### src/rtl/sp_threadgroup_acc_if.sv
`default_nettype none
// ============================================================================
// Module      : sp_threadgroup_acc_if
// Description : Tile control, beat stream and result handshake bundle for
//               the sparse thread-group accumulator.
// Revision    : 1.0 - initial release
// ============================================================================
interface sp_threadgroup_acc_if #(
    parameter int NUM_WG = 2,
    parameter int NUM_AG = 2,
    parameter int ACC_W  = 16,
    parameter int KLEN_W = 8
);
    localparam int NDP = NUM_WG * NUM_AG;

    logic                    start;
    logic                    cfg_sparse;
    logic [KLEN_W-1:0]       k_len;
    logic [NDP*ACC_W-1:0]    psum_in;
    logic                    busy;
    logic                    in_valid;
    logic                    in_ready;
    logic [NUM_WG*32-1:0]    weight;
    logic [NUM_WG*8-1:0]     weight_idx;
    logic [NUM_AG*64-1:0]    act;
    logic                    out_valid;
    logic                    out_ready;
    logic [NDP*ACC_W-1:0]    result;
    logic [NDP-1:0]          sat_flag;

    modport master (
        output start, cfg_sparse, k_len, psum_in,
        output in_valid, weight, weight_idx, act,
        output out_ready,
        input  busy, in_ready, out_valid, result, sat_flag
    );

    modport slave (
        input  start, cfg_sparse, k_len, psum_in,
        input  in_valid, weight, weight_idx, act,
        input  out_ready,
        output busy, in_ready, out_valid, result, sat_flag
    );
endinterface
`default_nettype wire

### src/rtl/sp_threadgroup_acc.sv
`default_nettype none
// ============================================================================
// Module      : sp_threadgroup_acc
// Description : Array of 4-lane dot-product units with 2:4 sparse / dense
//               activation select, 2-stage pipeline, saturating K reduction.
// Revision    : 1.0 - initial release
// ============================================================================
module sp_threadgroup_acc #(
    parameter int NUM_WG = 2,
    parameter int NUM_AG = 2,
    parameter int ACC_W  = 16,
    parameter int KLEN_W = 8
) (
    input  wire logic          clk,
    input  wire logic          rst,
    sp_threadgroup_acc_if.slave bus
);
    localparam int c_NDP   = NUM_WG * NUM_AG;
    localparam int c_SUM_W = 18;
    localparam int c_EXT_W = ((ACC_W > c_SUM_W) ? ACC_W : c_SUM_W) + 1;
    localparam logic signed [c_EXT_W-1:0] c_MAX =
        {{(c_EXT_W-ACC_W+1){1'b0}}, {(ACC_W-1){1'b1}}};
    localparam logic signed [c_EXT_W-1:0] c_MIN =
        {{(c_EXT_W-ACC_W+1){1'b1}}, {(ACC_W-1){1'b0}}};

    typedef enum logic [1:0] {
        ST_IDLE  = 2'd0,
        ST_RUN   = 2'd1,
        ST_DRAIN = 2'd2,
        ST_DONE  = 2'd3
    } state_t;

    state_t                      r_state;
    state_t                      w_state_nxt;
    logic                        r_sparse;
    logic [KLEN_W-1:0]           r_klen;
    logic [KLEN_W-1:0]           r_cnt;
    logic                        r_drain;
    logic                        w_start_ok;
    logic                        w_accept;
    logic                        w_last;

    logic [2:0]                  w_lane    [NUM_WG][4];
    logic signed [15:0]          w_prod    [c_NDP][4];
    logic signed [15:0]          r_prod    [c_NDP][4];
    logic                        r_s1_valid;
    logic signed [c_SUM_W-1:0]   w_sum     [c_NDP];
    logic signed [c_EXT_W-1:0]   w_acc_ext [c_NDP];
    logic signed [ACC_W-1:0]     w_acc_nxt [c_NDP];
    logic                        w_clamp   [c_NDP];
    logic signed [ACC_W-1:0]     r_acc     [c_NDP];
    logic [c_NDP-1:0]            r_sat;

    function automatic logic signed [15:0] f_mul(input logic signed [7:0] a,
                                                 input logic signed [7:0] b);
        logic signed [15:0] ax;
        logic signed [15:0] bx;
        ax = 16'(a);
        bx = 16'(b);
        return ax * bx;
    endfunction

    assign w_start_ok = (r_state == ST_IDLE) && bus.start;
    assign w_accept   = (r_state == ST_RUN) && bus.in_valid;
    assign w_last     = w_accept && (r_cnt == (r_klen - 1'b1));

    // ------------------------------------------------------------------
    // Control FSM
    // ------------------------------------------------------------------
    always_ff @(posedge clk) begin
        if (rst) begin
            r_state <= ST_IDLE;
        end else begin
            r_state <= w_state_nxt;
        end
    end

    always_comb begin
        w_state_nxt = r_state;
        case (r_state)
            ST_IDLE: begin
                if (bus.start) begin
                    w_state_nxt = (bus.k_len == '0) ? ST_DONE : ST_RUN;
                end
            end
            ST_RUN: begin
                if (w_last) begin
                    w_state_nxt = ST_DRAIN;
                end
            end
            ST_DRAIN: begin
                if (r_drain) begin
                    w_state_nxt = ST_DONE;
                end
            end
            ST_DONE: begin
                if (bus.out_ready) begin
                    w_state_nxt = ST_IDLE;
                end
            end
            default: w_state_nxt = ST_IDLE;
        endcase
    end

    // r_drain marks the second DRAIN cycle, by which time stage 2 has retired
    always_ff @(posedge clk) begin
        if (rst) begin
            r_sparse <= 1'b0;
            r_klen   <= '0;
            r_cnt    <= '0;
            r_drain  <= 1'b0;
        end else begin
            if (w_start_ok) begin
                r_sparse <= bus.cfg_sparse;
                r_klen   <= bus.k_len;
                r_cnt    <= '0;
            end else if (w_accept) begin
                r_cnt <= r_cnt + 1'b1;
            end
            r_drain <= (r_state == ST_DRAIN) ? ~r_drain : 1'b0;
        end
    end

    // ------------------------------------------------------------------
    // Stage 1: activation select and products
    // ------------------------------------------------------------------
    // Sparse weights 0-1 index lanes 0-3 and weights 2-3 index lanes 4-7.
    always_comb begin
        for (int w = 0; w < NUM_WG; w++) begin
            for (int j = 0; j < 4; j++) begin
                w_lane[w][j] = r_sparse ? {(j >= 2), bus.weight_idx[w*8 + 2*j +: 2]}
                                        : 3'(j);
            end
        end
    end

    always_comb begin
        for (int w = 0; w < NUM_WG; w++) begin
            for (int a = 0; a < NUM_AG; a++) begin
                for (int j = 0; j < 4; j++) begin
                    w_prod[w*NUM_AG + a][j] =
                        f_mul(bus.weight[w*32 + 8*j +: 8],
                              bus.act[a*64 + 8*int'(w_lane[w][j]) +: 8]);
                end
            end
        end
    end

    always_ff @(posedge clk) begin
        if (rst) begin
            r_s1_valid <= 1'b0;
        end else begin
            r_s1_valid <= w_accept;
        end
    end

    always_ff @(posedge clk) begin
        if (w_accept) begin
            r_prod <= w_prod;
        end
    end

    // ------------------------------------------------------------------
    // Stage 2: reduce and saturating accumulate
    // ------------------------------------------------------------------
    always_comb begin
        for (int d = 0; d < c_NDP; d++) begin
            w_sum[d] = c_SUM_W'(r_prod[d][0]) + c_SUM_W'(r_prod[d][1])
                     + c_SUM_W'(r_prod[d][2]) + c_SUM_W'(r_prod[d][3]);
            w_acc_ext[d] = c_EXT_W'(r_acc[d]) + c_EXT_W'(w_sum[d]);
            w_clamp[d]   = 1'b0;
            if (w_acc_ext[d] > c_MAX) begin
                w_acc_nxt[d] = c_MAX[ACC_W-1:0];
                w_clamp[d]   = 1'b1;
            end else if (w_acc_ext[d] < c_MIN) begin
                w_acc_nxt[d] = c_MIN[ACC_W-1:0];
                w_clamp[d]   = 1'b1;
            end else begin
                w_acc_nxt[d] = w_acc_ext[d][ACC_W-1:0];
            end
        end
    end

    always_ff @(posedge clk) begin
        if (rst) begin
            for (int d = 0; d < c_NDP; d++) begin
                r_acc[d] <= '0;
            end
            r_sat <= '0;
        end else if (w_start_ok) begin
            for (int d = 0; d < c_NDP; d++) begin
                r_acc[d] <= bus.psum_in[d*ACC_W +: ACC_W];
            end
            r_sat <= '0;
        end else if (r_s1_valid) begin
            for (int d = 0; d < c_NDP; d++) begin
                r_acc[d] <= w_acc_nxt[d];
                r_sat[d] <= r_sat[d] | w_clamp[d];
            end
        end
    end

    // ------------------------------------------------------------------
    // Outputs
    // ------------------------------------------------------------------
    assign bus.busy      = (r_state != ST_IDLE);
    assign bus.in_ready  = (r_state == ST_RUN);
    assign bus.out_valid = (r_state == ST_DONE);
    assign bus.sat_flag  = r_sat;

    generate
        for (genvar d = 0; d < c_NDP; d++) begin : g_result
            assign bus.result[d*ACC_W +: ACC_W] = r_acc[d];
        end
    endgenerate
endmodule
`default_nettype wire

### src/flat_wrapper.sv
// flat-port wrapper written by rule: the top's interface ports become plain ports
module sp_threadgroup_acc_flat 
#(
    parameter int NUM_WG = 2,
    parameter int NUM_AG = 2,
    parameter int ACC_W  = 16,
    parameter int KLEN_W = 8
)
  (clk, rst, bus_start, bus_cfg_sparse, bus_k_len, bus_psum_in, bus_in_valid, bus_weight, bus_weight_idx, bus_act, bus_out_ready, bus_busy, bus_in_ready, bus_out_valid, bus_result, bus_sat_flag);
  sp_threadgroup_acc_if #(.NUM_WG(NUM_WG), .NUM_AG(NUM_AG), .ACC_W(ACC_W), .KLEN_W(KLEN_W)) bus_i ();
  input  wire logic clk;
  input  wire logic rst;
  input wire logic [$bits(bus_i.start)-1:0] bus_start;
  input wire logic [$bits(bus_i.cfg_sparse)-1:0] bus_cfg_sparse;
  input wire logic [$bits(bus_i.k_len)-1:0] bus_k_len;
  input wire logic [$bits(bus_i.psum_in)-1:0] bus_psum_in;
  input wire logic [$bits(bus_i.in_valid)-1:0] bus_in_valid;
  input wire logic [$bits(bus_i.weight)-1:0] bus_weight;
  input wire logic [$bits(bus_i.weight_idx)-1:0] bus_weight_idx;
  input wire logic [$bits(bus_i.act)-1:0] bus_act;
  input wire logic [$bits(bus_i.out_ready)-1:0] bus_out_ready;
  output wire logic [$bits(bus_i.busy)-1:0] bus_busy;
  output wire logic [$bits(bus_i.in_ready)-1:0] bus_in_ready;
  output wire logic [$bits(bus_i.out_valid)-1:0] bus_out_valid;
  output wire logic [$bits(bus_i.result)-1:0] bus_result;
  output wire logic [$bits(bus_i.sat_flag)-1:0] bus_sat_flag;
  assign bus_i.start = bus_start;
  assign bus_i.cfg_sparse = bus_cfg_sparse;
  assign bus_i.k_len = bus_k_len;
  assign bus_i.psum_in = bus_psum_in;
  assign bus_i.in_valid = bus_in_valid;
  assign bus_i.weight = bus_weight;
  assign bus_i.weight_idx = bus_weight_idx;
  assign bus_i.act = bus_act;
  assign bus_i.out_ready = bus_out_ready;
  assign bus_busy = bus_i.busy;
  assign bus_in_ready = bus_i.in_ready;
  assign bus_out_valid = bus_i.out_valid;
  assign bus_result = bus_i.result;
  assign bus_sat_flag = bus_i.sat_flag;
  sp_threadgroup_acc #(.NUM_WG(NUM_WG), .NUM_AG(NUM_AG), .ACC_W(ACC_W), .KLEN_W(KLEN_W)) u_core (.clk(clk), .rst(rst), .bus(bus_i));
endmodule
### config.mk
export PLATFORM = asap7
export DESIGN_NAME = sp_threadgroup_acc_flat
export DESIGN_NICKNAME = d
export VERILOG_FILES = /design/src/rtl/sp_threadgroup_acc_if.sv /design/src/rtl/sp_threadgroup_acc.sv /design/src/flat_wrapper.sv
export SDC_FILE = /design/constraint.sdc
export NUM_CORES = 2
export LEC_CHECK = 0
export BUFFER_PORTS_ARGS = -buffer_cell BUFx2_ASAP7_75t_R
export CAP_MARGIN = 30
export CELL_PAD_IN_SITES_DETAIL_PLACEMENT = 1
export CELL_PAD_IN_SITES_GLOBAL_PLACEMENT = 2
export CORE_UTILIZATION = 41
export CORNER = BC
export CTS_BUF_LIST = BUFx8_ASAP7_75t_R
export DETAILED_ROUTE_END_ITERATION = 6
export PLACE_DENSITY = 0.91
export SLEW_MARGIN = 20
export SYNTH_ARGS = -nofsm -noshare
export SYNTH_HDL_FRONTEND = slang
export SYNTH_SLANG_ARGS = --single-unit
### constraint.sdc
# times in ps, capacitances in fF
create_clock -name clk -period 950 [get_ports clk]
set_input_delay 0 -clock clk [delete_from_list [all_inputs] [get_ports clk]]
set_output_delay 0 -clock clk [all_outputs]
set_load 2 [all_outputs]
==> run metrics <==
outcome=finished, final reports clean; total negative slack=0 ps; ratio of cells with drive above 1 in the final layout=0.4384; Core ar.=2245 um^2; clk buf depth=3; H-tree levels=2; first-pass GRT wire length=38.38 mm; Max-Cap Viols=0; Initial DRC Count=1,754; register area share after synthesis=0.1084; Register-to-Register Path Depth=26; Detail Route Antenna Nets=0; I/O pins=approximately 360; Via Count=68,851; ys async rst share=0; fin crit share=0.8687; max-slew violations=0; DP HPWL=between 20 and 25 mm; routed len/inst=approximately 2.8 um; CP max FO=49; drc violations=0; mapped cell area=928.4 um^2; top cells by area, synth=FAx1 20%, XNOR2x2 11%, DFFHQNx1 11%, AND2x2 8.0%, INVx1 7.7%; clock sinks=approximately 350; WP depth=26; RSZ-0062 raised after global routing=false; Cell variety after synth=52; vias in the first global route=65,457; largest net degree at the start of global routing=95; Finished Core Util=0.4383; CTS tree=done; cells after synthesis=around 8,100; die width=approximately 50 um; Synth Warn #=1; M2 wire length=9.406 mm; Net Count, Synth=9,310; Worst Skew=6.185 ps; # diodes=0; worst path buffer plus inverter count=5; row count=175; crit path DAT=893 ps; Final Hold Vio Count=0; CP Capture Type=flip-flop; Placed Instance Area=935.1 um^2; Mean Syn Cell Area=between 0.1 and 0.15 um^2; crit-path leading delay family=adder cells; final wirelength=25.72 mm; clock root cell=BUFx8; max frequency=1212 MHz; routed length on M3=11.89 mm; Area Growth Syn to Fin=6.004%; DR pass1 iterations=6; clock insertion delay at the later pin of the skew report=73 ps; worst hold slack=between 9 and 10 ps; port bufs=between 300 and 400; crit path kind=reg2reg; r2r setup slk=around 120 ps; fill count=14,920; Final min period=825.3 ps; Worst EP required=between 1000 and 1500 ps; Slew @ Worst Pin=222.1 ps; final setup fails=0; most used cell, CP=MAJx2; worst rel slew slack=0.3058; slowest CP cell=NAND2x1; top cell type by total area after synthesis=FAx1; Worst Setup Start Kind=flip-flop; Main synth FF type=DFFHQNx1; Worst Hold Path Cells=5; Final Cell Area=984.1 um^2; DIE HEIGHT=49.59 um; slowest stage delay, CP=about 76 ps; Nets=between 9,000 and 10,000; Hold WC Path Type=in2reg; M4 wire length=3.582 mm; Yosys reg bits=between 300 and 400; via/cell ratio=around 7.6; GPL Wtd Cong=0.6196; GRT Residual Overflow=0; setup bufs post-CTS=0; area share of the largest cell type after synthesis=0.2040; initial cell density of the core=0.4135; CTS Buf Count=48; die footprint=2459 um^2; clk slew on worst S/H paths=14 ps; total track usage=0.1249
## synthesized netlist by cell type, types with 159 or more instances
library cell and n:
NAND2x1 596, BUFx2 357, OA21x2 330, NOR2x1 262
AND2x2 850, AO21x1 303, INVx1 1624, OR2x2 198
XNOR2x2 629, DFFHQNx1 345, OA211x2 159, FAx1 928
AND3x1 215, XOR2x2 196, MAJx2 337
## repair_timing
item                                   CTS  global route
hold buffers                           492             0
endpoints found under the hold margin  146             0
resized for setup                        0             0
## layer usage
layer | vias to the layer above | GRT usage | share of wire
M7 | - | 0 | 0.00012
M4 | 405 | 0.05011 | 0.14
M6 | 4 | 0 | 0.00070
M3 | 4097 | 0.2404 | 0.46
M5 | 24 | 0.02484 | 0.032
M1 | 24040 | - | -
M2 | 40281 | 0.2971 | 0.37
## flip-flops by register name, summed over array words and instances (netlist names)
signal / count
u_core.r_prod: 256
u_core.r_cnt: 8
u_core.r_drain: 1
u_core.bus.sat_flag: 4
u_core.r_s1_valid: 1
u_core.r_sparse: 1
u_core.r_state: 2
u_core.r_klen: 8
u_core.r_acc: 64
## cell type report
type	count	area, um^2	share of cell area
well taps	438	12.77	0.01298
multi-input cells	5689	722.5	0.7341
clock inverters	23	1.458	0.001482
repair buffers	866	64.24	0.06528
inverters	1635	71.73	0.07289
clock buffers	62	10.85	0.01102
flip-flops and latches	345	100.6	0.1023
## layout by cell type (no fill, tap or decap), drive strengths merged, types with 11 or more instances in the layout
master,instances
OR4,16
OA22,13
AO211,28
XNOR2,652
INV,1658
AO22,34
AO31,13
OAI22,28
BUF,928
OA211,159
AND3,215
AND4,48
AO222,24
AOI21,68
OR3,118
OA31,25
AOI211,18
OAI21,87
NAND3,11
OA21,330
XOR2,197
AND2,852
MAJ,337
OR2,198
NAND2,602
AO221,61
AO21,305
AO32,29
NOR2,264
DFFHQN,345
FA,928
## kinds of logic after synthesis
kind of cell	count (synthesis)	share of synthesized area
simple gates	2335	0.2231
buf+inv	2062	0.1137
fa+ha+maj	1265	0.2517
compound gates	1240	0.1562
xor+xnor	849	0.1470
flops	345	0.1084
## metrics by stage
stage,setup WS [ps],cells
floorplan,258.4,8096
global placement,151.0,8478
detailed placement,146.4,8478
CTS,137.9,9055
global route,107.4,9058
finish,124.7,9058
## worst reg2reg max path: cells and delay by family (launching register included)
family / cells / stage delay (ps)
and+or+nand+nor: 4 / 166
DFF: 1 / 71
buffers and inverters: 5 / 108
adders and majority gates: 11 / 310
AOI/OAI and AO/OA: 3 / 81
xor gates and xnor gates: 3 / 84
## worst paths after layout
check / from / to
worst min register to register: u_core.r_prod[33]$_DFFE_PP_ / u_core.r_prod[33]$_DFFE_PP_
worst max-delay path: u_core.r_sparse$_SDFFE_PP0P_ / u_core.r_prod[254]$_DFFE_PP_
worst min-delay path: bus_weight[0] / u_core.r_prod[240]$_DFFE_PP_
worst max register to register: u_core.r_sparse$_SDFFE_PP0P_ / u_core.r_prod[254]$_DFFE_PP_
Power is not shown: default switching activity piles up to over one toggle a cycle in this logic, so the estimate is an artifact.
